$ cat src/rtl/fref_retimer_mc.sv
// fref_retimer_mc
// Retimes the asynchronous reference FREF into the CKV (DCO) domain, emits a
// one-cycle pulse per retimed rising edge, timestamps each edge with a
// free-running CKV counter and measures the FREF period in CKV cycles.
// A cycles-since-edge counter flags a missing reference.
//
// Ports:
//   CKV         DCO clock, the only clock of the block
//   RST         asynchronous active-high reset
//   FREF        reference input, asynchronous to CKV
//   EN          block enable, CKV domain
//   EDGESEL     0: nominal latency, 1: one extra retiming stage (quasi-static)
//   CKR         retimed FREF level
//   CKR_PULSE   one-CKV-cycle pulse on a retimed FREF rising edge
//   CKV_CNT     free-running CKV cycle counter (advances while EN=1)
//   CKV_SNAP    CKV_CNT captured at the last CKR_PULSE
//   PERIOD      CKV cycles between the last two retimed edges
//   SNAP_VLD    CKV_SNAP updated this cycle
//   PERIOD_VLD  PERIOD updated this cycle
//   TIMEOUT     sticky missing-reference flag
module fref_retimer_mc #(
  parameter int unsigned SYNC_STAGES = 2,
  parameter int unsigned CNT_W       = 16,
  parameter int unsigned TIMEOUT_CYC = 4095
) (
  input  logic             CKV,
  input  logic             RST,
  input  logic             FREF,
  input  logic             EN,
  input  logic             EDGESEL,
  output logic             CKR,
  output logic             CKR_PULSE,
  output logic [CNT_W-1:0] CKV_CNT,
  output logic [CNT_W-1:0] CKV_SNAP,
  output logic [CNT_W-1:0] PERIOD,
  output logic             SNAP_VLD,
  output logic             PERIOD_VLD,
  output logic             TIMEOUT
);

  typedef enum logic [1:0] {
    IDLE  = 2'd0,
    ACQ   = 2'd1,
    TRACK = 2'd2
  } state_t;

  localparam logic [CNT_W-1:0] CNT_ONE = CNT_W'(1);
  localparam logic [CNT_W-1:0] TO_LIM  = CNT_W'(TIMEOUT_CYC);
  localparam logic [CNT_W-1:0] TO_PRE  = CNT_W'(TIMEOUT_CYC - 1);

  // The CKR flop is itself the last synchroniser stage, so only
  // SYNC_STAGES-1 flops precede it; ext_q is the optional extra stage.
  logic [SYNC_STAGES-2:0] sync_q;
  logic                   ext_q;
  logic                   ckr_q, ckr_d;
  logic                   pulse_q, pulse_d;
  state_t                 state_q, state_d;
  logic [CNT_W-1:0]       cnt_q, cnt_d;
  logic [CNT_W-1:0]       snap_q, snap_d;
  logic [CNT_W-1:0]       period_q, period_d;
  logic [CNT_W-1:0]       since_q, since_d;
  logic                   snap_vld_q, snap_vld_d;
  logic                   period_vld_q, period_vld_d;
  logic                   timeout_q, timeout_d;

  // Synchroniser runs regardless of EN so CKR always reflects FREF.
  always_ff @(posedge CKV or posedge RST) begin
    if (RST) begin
      sync_q <= '0;
      ext_q  <= 1'b0;
    end else begin
      sync_q[0] <= FREF;
      for (int unsigned i = 1; i < SYNC_STAGES - 1; i++) begin
        sync_q[i] <= sync_q[i-1];
      end
      ext_q <= sync_q[SYNC_STAGES-2];
    end
  end

  always_comb begin
    ckr_d        = EDGESEL ? ext_q : sync_q[SYNC_STAGES-2];
    // Registered rise detect: the pulse lands in the first high cycle of CKR.
    pulse_d      = EN && (state_q != IDLE) && ckr_d && !ckr_q;
    state_d      = state_q;
    cnt_d        = EN ? cnt_q + CNT_ONE : cnt_q;
    snap_d       = snap_q;
    period_d     = period_q;
    since_d      = since_q;
    snap_vld_d   = 1'b0;
    period_vld_d = 1'b0;
    timeout_d    = timeout_q;

    if (!EN) begin
      state_d   = IDLE;
      since_d   = '0;
      timeout_d = 1'b0;
    end else begin
      case (state_q)
        IDLE: begin
          state_d = ACQ;
          since_d = '0;
        end
        ACQ, TRACK: begin
          // Edge capture takes priority over a timeout reached in the same cycle.
          if (pulse_d) begin
            snap_d     = cnt_q;
            snap_vld_d = 1'b1;
            since_d    = '0;
            timeout_d  = 1'b0;
            state_d    = TRACK;
            if (state_q == TRACK) begin
              period_d     = cnt_q - snap_q;
              period_vld_d = 1'b1;
            end
          end else if (since_q != TO_LIM) begin
            since_d = since_q + CNT_ONE;
            if (since_q == TO_PRE) begin
              timeout_d = 1'b1;
              state_d   = ACQ;
            end
          end
        end
        default: state_d = IDLE;
      endcase
    end
  end

  always_ff @(posedge CKV or posedge RST) begin
    if (RST) begin
      ckr_q        <= 1'b0;
      pulse_q      <= 1'b0;
      state_q      <= IDLE;
      cnt_q        <= '0;
      snap_q       <= '0;
      period_q     <= '0;
      since_q      <= '0;
      snap_vld_q   <= 1'b0;
      period_vld_q <= 1'b0;
      timeout_q    <= 1'b0;
    end else begin
      ckr_q        <= ckr_d;
      pulse_q      <= pulse_d;
      state_q      <= state_d;
      cnt_q        <= cnt_d;
      snap_q       <= snap_d;
      period_q     <= period_d;
      since_q      <= since_d;
      snap_vld_q   <= snap_vld_d;
      period_vld_q <= period_vld_d;
      timeout_q    <= timeout_d;
    end
  end

  assign CKR        = ckr_q;
  assign CKR_PULSE  = pulse_q;
  assign CKV_CNT    = cnt_q;
  assign CKV_SNAP   = snap_q;
  assign PERIOD     = period_q;
  assign SNAP_VLD   = snap_vld_q;
  assign PERIOD_VLD = period_vld_q;
  assign TIMEOUT    = timeout_q;

endmodule

$ cat config.mk
export PLATFORM = asap7
export DESIGN_NAME = fref_retimer_mc
export DESIGN_NICKNAME = d
export VERILOG_FILES = /design/src/rtl/fref_retimer_mc.sv
export SDC_FILE = /design/constraint.sdc
export NUM_CORES = 1
export LEC_CHECK = 0
export ABC_AREA = 1
export BUFFER_PORTS_ARGS = -buffer_cell BUFx2_ASAP7_75t_R
export CORE_MARGIN = 1
export CORE_UTILIZATION = 54
export CORNER = BC
export CTS_CLUSTER_SIZE = 40
export DETAILED_ROUTE_END_ITERATION = 10
export PLACE_DENSITY = 0.87
export SETUP_SLACK_MARGIN = 10.0
export SYNTH_ARGS = -nofsm -noshare
export SYNTH_HDL_FRONTEND = slang
export SYNTH_SLANG_ARGS = --single-unit
$ cat constraint.sdc
# times in ps, capacitances in fF
create_clock -name CKV -period 200 [get_ports CKV]
set_input_delay 20 -clock CKV [delete_from_list [all_inputs] [get_ports CKV]]
set_output_delay 20 -clock CKV [all_outputs]
set_load 0.5 [all_outputs]
* Yosys cells after proc, flatten, opt, wreduce, memory -nomap -nowiden *
Index checks and enable logic that the tools add are counted.

cells by class
  $add $sub $neg = 3
  equality and inequality tests = 10
  multiplexer cells = 22
  reduce and logical (&&, ||, !) cells = 12

operator list
  kind                   number
  $mux 16                3
  $add 16x1->16 const B  2
  $pmux 16 s2            1
  $eq 16x12->1 const B   1
  $ne 16x12->1 const B   1
  $sub 16x16->16         1
  $mux 1                 13
  $ne 3x1->1 const B     3
  $mux 2                 4
  $ne 4x4->1 const B     2
  $reduce_and 3->1       2
  $pmux 2 s2             1
  $reduce_and 2->1       2
  $reduce_and 4->1       1
  $logic_and 1x1->1      3
  $eq 2x1->1 const B     1
  $eq 2x2->1 const B     1
  $logic_not 2->1        1
  $ne 2x1->1 const B     1
  $reduce_bool 2->1      1
  $reduce_or 2->1        1
  $logic_not 1->1        1

storage, ports and cells
  bits in registers = 73
  word-level logic and storage cells = 59

* Longest topological paths before layout *
Gate-level depths: netlist of the first run.

  depth in word-level cells = 7
  depth in mapped cells = 10

* Worst setup path before layout of the first run *
OpenSTA, ideal clock, no wires.

  kind = register -> register
  start = reg snap_q[0] (netlist: CKV_SNAP[0])
  end = reg period_q[10] (netlist: PERIOD[10])
  data arrival time = 206.7 ps
  required time = 184.8 ps
  path slack = -22.0 ps
  stages on the path, launching flop included = 11
  path buffers = 0
  clock period less this slack = 222.0 ps
  cell sequence = DFFASRHQNx1 > INVx1 > NAND2x1 > INVx1 > FAx1 > NAND3x1 > AOI21x1 > INVx1 > OAI21x1 > XOR2x2 > OAI21x1

on the way
  longest elaborated chain between the ends = 1

RTL lines
  element                 RTL line  RTL
  start, declared         59        logic [CNT_W-1:0] snap_q, snap_d;
  start signal, assigned  145       snap_q <= snap_d;
  $sub 16x16->16          112       period_d = cnt_q - snap_q;
  end signal, assigned    146       period_q <= period_d;
  end, declared           60        logic [CNT_W-1:0] period_q, period_d;

Every way passes these cells.
A chain may end at the register's enable or synchronous reset.

* Final worst setup path of the first run *
Same ends and word-level chain as after synthesis.

==> flow_summary_export.csv, run 1 <==
group,metric,value,unit
sta,whs,7.292,ps
sta,period_minus_slack,205.6,ps
global_route,first_global_vias,5148,
route,drtPass1Iterations,4,
synthesis,syn_inst,554,
sta,relSlewSlack,71.91,%
sta,fmax,4.864,GHz
setup_path,cpLargestDelayFamily,"flip-flops",
route,antenna_left,0,
route,drt_wl_total,1521,um
run_status,status,"complete, but fails checks",
clock_tree,cts-root-buf,"BUFx4",
sta,setup_violations,2,
placed_design,place_ws,-1.556,ps
pwr,powerDensity,42760,nW/um^2
pwr,power.leakage,55.74,nW
pwr,p_seq_share,20.6,%
final_layout,drive_gt1_share,40.71,%
synthesis,ys_types,39,
global_route,grt_usage,9.748,%
min_path,hold_depth,4,
global_route,grt_max_degree,31,
clock_tree,clock_latency,48,ps
setup_path,path_class,"reg -> reg",
clock_tree,clk_pin_slew,17,ps
sta,rsz0062_at_grt,"yes",
synthesis,synth_area_leaders,"DFFASRHQNx1 37%, NOR2x1 8.7%, XOR2x2 8.4%, NAND2x1 7.3%, AOI21x1 4.9%",
clock_tree,cts_sinks,73,
die,fp-row-count,43,
route,drc,0,
final_layout,num_antenna_cells,0,
global_route,grt_pass1_wl,2406,um
setup_path,crit_buf_inv,3,
synthesis,synth_ff_type,"DFFASRHQNx1",
die,initial_core_util,54.67,%
sta,final_hold_viol_count,0,
route,wire_per_inst,1.734,um
pwr,power.switching,1.761,mW
setup_path,r2r_setup_slack,-6,ps
die,io_pins,58,
synthesis,async_reset_ff_share,100.0,%
synthesis,ys_ff_latch,73,
clock_tree,cts_tree,"done",
die,dieArea,187.9,sq um
placed_design,place_congestion,0.5518,
setup_path,rr_worst_depth,10,
setup_path,crit_required,233,ps
setup_path,worst_path_max_delay_cell,"DFFASRHQNx1",
clock_tree,cts_made_buffers,9,
final_layout,fin_nets,792,
die,coreArea,135.4,sq um
setup_path,path_cells,"INVx2, NAND2x2, INVx2, FAx1, NAND3x1, AOI21x1, INVx1, OAI21x1, XOR2x2, OAI21x1",
pwr,p_clk_share,10.2,%
setup_path,cpPeakStageDelay,47,ps
sta,maxSlewViolCount,0,
min_path,holdCritStartpoint,"FREF",
min_path,hold_end,"sync_q",
die,die_h,13.71,um
clock_tree,cts.path.max_buffers,2,
placed_design,hpwlAfterDp,1117,um
sta,period_share,102.8,%
run_status,failed_checks,"negative setup slack",
setup_path,crit_arrival,238,ps
final_layout,area_growth_syn_to_layout,28.85,%
min_path,hold_class,"in -> reg",
synthesis,yosys.area.top_type,"DFFASRHQNx1",
global_route,grt.overflow.total,0,
sta,worst_slack,-5.591,ps
synthesis,synth_area,74.04,sq um
pwr,p_int,2.318,mW
route,m4_length,117,um
pwr,power,4.079,mW
synthesis,yosysMostFrequentCell,"INVx1",
route,m2_length,508,um
sta,skew,3.281,ps
die,die_w,13.71,um
synthesis,yosys-top-cells-count,"82 x INVx1, 74 x NOR2x1, 73 x DFFASRHQNx1, 62 x NAND2x1, 39 x XOR2x2",
pwr,netSwitchingFraction,43.18,%
route,m3_length,853,um
synthesis,ys_seq_area_share,37.38,%
route,vias_per_cell,6.231,
setup_path,end_kind,"flop",
placed_design,portBuffers,57,
synthesis,avgSynthCellArea,0.1336,sq um
pwr,combPwrFrac,69.3,%
synthesis,synth_top_area_share,37.38,%
setup_path,worstReg2RegStart,"CKV_SNAP[0]",
sta,worst_pin_slew,89.90,ps
pwr,vdd.ir_drop.worst,12210,uV
route,drt_iter0_markers,96,
setup_path,worst-path-max-fanout,4,
setup_path,rr_endpoint,"PERIOD[10]",
synthesis,ys_warn_count,1,
flow_run,cap_violations,0,
setup_path,start_kind,"flop",
clock_tree,cts.htree.levels,3,
route,route.vias.total,5465,
cells by family (layout without fill, tap and decap cells):
group / Yosys count / in the layout / share of synthesized area, %
simple gates: 186 / 186 / 23.85
buf+inv: 120 / 285 / 9.118
compound gates: 119 / 119 / 17.63
flops: 73 / 73 / 37.38
xor+xnor: 54 / 54 / 11.70
fa+ha+maj: 1 / 1 / 0.2757
other cells: 1 / 73 / 0.05908
layout make-up:
| type | count | area (sq um) |
|---|---|---|
| Tap cell | 86 | 2.508 |
| Clock buffer | 15 | 1.823 |
| Clock inverter | 1 | 0.07290 |
| Multi-Input combinational cell | 360 | 40.81 |
| Timing Repair Buffer | 173 | 14.73 |
| Inverter | 96 | 4.593 |
| Sequential cell | 73 | 27.67 |
| Tie cell | 73 | 3.193 |
| Fill cell | 604 | 40.02 |
layer usage:
layer	global-route usage (%)	vias to the layer above	part of all wire, %
M4	1.852	50	7.7
M3	22.30	309	56
M7	0	-	0
M5	2.955	0	2.7
M1	-	2111	-
M2	19.94	2995	33
M6	0	0	0
power groups by stage:
stage / logic [mW] / clock network, mW / registers, mW
global route: 2.94 / 0.437 / 0.850
detailed placement: 2.39 / 0 / 0.884
global placement: 2.36 / 0 / 0.876
CTS: 2.63 / 0.417 / 0.847
floorplan: 2.00 / 0 / 0.822
finish: 2.83 / 0.414 / 0.840
worst max path at each step:
stage	from	to	slack, ps	cells after the start
final	CKV_SNAP[0]	PERIOD[10]	-6	10
after global routing	CKV_SNAP[0]	PERIOD[10]	-13	10
after CTS	CKV_SNAP[0]	PERIOD[10]	-1	10
after detailed placement	CKV_SNAP[0]	PERIOD[10]	-2	10
after global placement	CKV_SNAP[0]	PERIOD[10]	-0.1	10
after floorplan	CKV_SNAP[0]	PERIOD[10]	-8	10
flip-flops by register name, summed over array words and instances (netlist names), 2 cells and up:
register  count
state_q       2
PERIOD       16
CKV_CNT      16
CKV_SNAP     16
since_q      16
tightest hold or removal path, delay by kind of cell:
kind	cells	cell delay, ps
buffers and inverters	4	47
what timing repair did:
item,in CTS,in global routing
hold buffers,6,1
endpoints found under the setup margin,21,47
pin swaps,30,38
setup buffers,34,27
gates resized for setup,7,17
endpoints found under the hold margin,25,1
placed cells by master, fill, tap and decap left out, types with 5 or more instances in the layout:
| cell type | Yosys | final |
|---|---|---|
| OA21x2 | 11 | 11 |
| AO21x1 | 28 | 28 |
| INVx3 | 3 | 6 |
| XOR2x2 | 39 | 39 |
| TIEHIx1 | 1 | 73 |
| NAND2x1 | 62 | 53 |
| XNOR2x2 | 15 | 15 |
| INVx2 | 10 | 14 |
| AO21x2 | 6 | 6 |
| BUFx6f | 3 | 9 |
| AND3x1 | 14 | 13 |
| AOI21x1 | 31 | 31 |
| NAND2x2 | 5 | 14 |
| INVx1 | 82 | 76 |
| BUFx4 | 0 | 9 |
| NOR2x1 | 74 | 68 |
| DFFASRHQNx1 | 73 | 73 |
| AO32x1 | 6 | 6 |
| NOR2x2 | 3 | 9 |
| BUFx3 | 8 | 100 |
| OAI21x1 | 29 | 29 |
| BUFx2 | 12 | 66 |
| NOR3x1 | 5 | 5 |
| AND2x2 | 10 | 9 |
metrics by stage:
step                      area [sq um]  cells  util, %  setup TNS [ps]
after floorplan                  77.48    626        -          -15.47
after global placement           86.49    795    63.87         -0.1482
after detailed placement         86.49    795    63.87          -1.556
after CTS                        92.25    851    68.12          -1.455
after global routing             95.40    877    70.45          -31.69
final                            95.40    877    70.45          -5.962
Note: power is estimated with default switching activity, not from simulation.
==> inputs of run 2 (changes only) <==
Settings changed: CORE_UTILIZATION 54 to 60, PLACE_DENSITY 0.87 to 0.9.
Clock period 200 ps to 250 ps, I/O delays scaled along.
==> run 2 against run 1 <==
  * The flow now finishes without violations
  * Setup slack improved by 26 ps
  * Via count fell by 10%
  * Core utilization rose by 0.18 points
  * Flip-flop and latch count did not move
  * Largest cell class unchanged
  * Critical path type unchanged
==> flow_summary_export.csv, run 2 (synthesis gave the netlist of run 1 again) <==
group,metric,value,unit
placed_design,place_ws,13.68,ps
placed_design,hpwlAfterDp,1020,um
sta,relSlewSlack,70.76,%
sta,skew,3.172,ps
final_layout,finalInstanceArea,84.43,sq um
sta,period_share,91.70,%
clock_tree,clk_pin_slew,18,ps
global_route,first_global_vias,4759,
setup_path,worst-path-max-fanout,4,
clock_tree,cts_made_buffers,9,
setup_path,crit_start,"CKV_SNAP[0]",
final_layout,layout_commonest_cell,"INVx1",
clock_tree,cts_tree,"done",
setup_path,rr_worst_depth,10,
clock_tree,cts_resized,0,
clock_tree,cts-root-buf,"BUFx4",
global_route,grt_pass1_wl,2180,um
final_layout,fin_nets,689,
setup_path,path_class,"reg -> reg",
final_layout,fill_cells,549,
setup_path,crit_buf_inv,3,
setup_path,worst_path_max_delay_cell,"DFFASRHQNx1",
sta,setup_tns,0,ps
die,fp-row-count,40,
die,initial_core_util,61.93,%
route,wire_per_inst,1.684,um
final_layout,area_growth_syn_to_layout,14.04,%
placed_design,dp_cells,746,
placed_design,place_congestion,0.5451,
sta,period_minus_slack,229.3,ps
sta,fmax,4.362,GHz
clock_tree,clock_latency,48,ps
run_status,status,"complete, no violations",
clock_tree,cts_sinks,73,
setup_path,cpLargestDelayFamily,"flip-flops",
die,coreArea,119.6,sq um
route,drc,0,
sta,maxSlewViolCount,0,
placed_design,portBuffers,57,
setup_path,cp.depth,10,
final_layout,num_antenna_cells,0,
route,antenna_left,0,
final_layout,drive_gt1_share,28.49,%
pwr,powerDensity,33090,nW/um^2
global_route,grt.overflow.total,0,
final_layout,layout.cells.non_filler,768,
setup_path,critPathMostFrequentCell,"INVx1",
pwr,power.leakage,44.90,nW
setup_path,crit_arrival,262,ps
sta,worst_slack,20.75,ps
min_path,hold_class,"in -> reg",
setup_path,crit_required,283,ps
setup_path,start_kind,"flop",
sta,setup_violations,0,
route,drt_wl_total,1293,um
global_route,grt_usage,9.917,%
route,vias_per_cell,6.406,
setup_path,worstReg2RegStart,"CKV_SNAP[0]",
clock_tree,cts.path.max_buffers,2,
setup_path,path_cells,"INVx1, NAND2x1, INVx1, FAx1, NAND3x1, AOI21x1, INVx1, OAI21x1, XOR2x2, OAI21x1",
pwr,vdd.ir_drop.worst,17900,uV
sta,final_hold_viol_count,0,
placed_design,place_area,82.14,sq um
global_route,grt_max_degree,47,
route,drtPass1Iterations,4,
sta,worst_pin_slew,93.58,ps
die,die_w,13.11,um
setup_path,end_kind,"flop",
sta,rsz0062_at_grt,"no",
clock_tree,cts.htree.levels,3,
die,dieArea,171.8,sq um
route,route.vias.total,4920,
flow_run,cap_violations,0,
final_layout,final_cell_mix,"81 x INVx1, 74 x NOR2x1, 73 x DFFASRHQNx1, 73 x TIEHIx1, 63 x BUFx2",
die,io_pins,58,
die,die_h,13.11,um
setup_path,rr_endpoint,"PERIOD[10]",
setup_path,cpPeakStageDelay,50,ps
route,drt_iter0_markers,56,
setup_path,r2r_setup_slack,21,ps
setup_path,cp-endpoint,"PERIOD[10]",
## run 2: changes by cell type in the layout (fill, tap and decap cells not counted), moves of 6 or more
| cell | delta |
|---|---|
| NOR2x1 | +6 |
| NOR2x2 | -6 |
| NAND2x1 | +9 |
| NAND2x2 | -9 |
| BUFx6f | -7 |
| BUFx3 | -94 |
## run 2: through the flow
| step | hold slack (ps) | power [mW] | util (%) |
|---|---|---|---|
| 2_1_floorplan | 15.03 | 2.248 | - |
| 3_3_place_gp | 26.12 | 2.440 | 68.71 |
| 3_5_place_dp | 26.25 | 2.468 | 68.71 |
| 4_1_cts | 3.850 | 2.799 | 70.62 |
| 5_1_grt | 3.688 | 2.898 | 70.62 |
| 6_report | 5.283 | 2.794 | 70.62 |
## run 2: timing repair
action	4_1_cts	5_1_grt
setup endpoints to repair	1	1
setup buffers	1	0
endpoints found under the hold margin	29	0
cloned	0	0
hold buffers	5	0
pin swaps	1	2
## run 2: worst min-delay path by stage
stage	depth (start not counted)	startpoint	slack [ps]	end
4_1_cts	4	EDGESEL	4	CKR
3_3_place_gp	1	FREF	26	sync_q
6_report	2	EN	5	CKV_CNT[0]
5_1_grt	2	EN	4	CKV_CNT[0]
2_1_floorplan	0	FREF	15	sync_q
3_5_place_dp	1	FREF	26	sync_q
## run 2: power breakdown
| part | switching (mW) | internal, mW |
|---|---|---|
| Sequential | 0.195 | 0.549 |
| Clock | 0.161 | 0.161 |
| Combinational | 0.918 | 0.810 |
## run 2: per-layer routing
| metal | wire length, um | track usage [%] | vias up |
|---|---|---|---|
| M7 | 0 | 0 | - |
| M2 | 439 | 20.85 | 2688 |
| M4 | 117 | 2.156 | 45 |
| M5 | 43 | 3.523 | 0 |
| M1 | - | - | 1905 |
| M6 | 0 | 0 | 0 |
| M3 | 693 | 21.83 | 282 |
## run 2: area by class of cell
| cell class | instances | area [sq um] | area share [%] |
|---|---|---|---|
| well taps | 80 | 2.333 | 2.763 |
| tie cells | 73 | 3.193 | 3.782 |
| repair buffers | 70 | 5.336 | 6.320 |
| multi-input cells | 360 | 39.57 | 46.87 |
| clock buffers | 13 | 1.575 | 1.865 |
| flip-flops and latches | 73 | 27.67 | 32.77 |
| clock inverters | 3 | 0.2624 | 0.3108 |
| inverters | 96 | 4.491 | 5.319 |
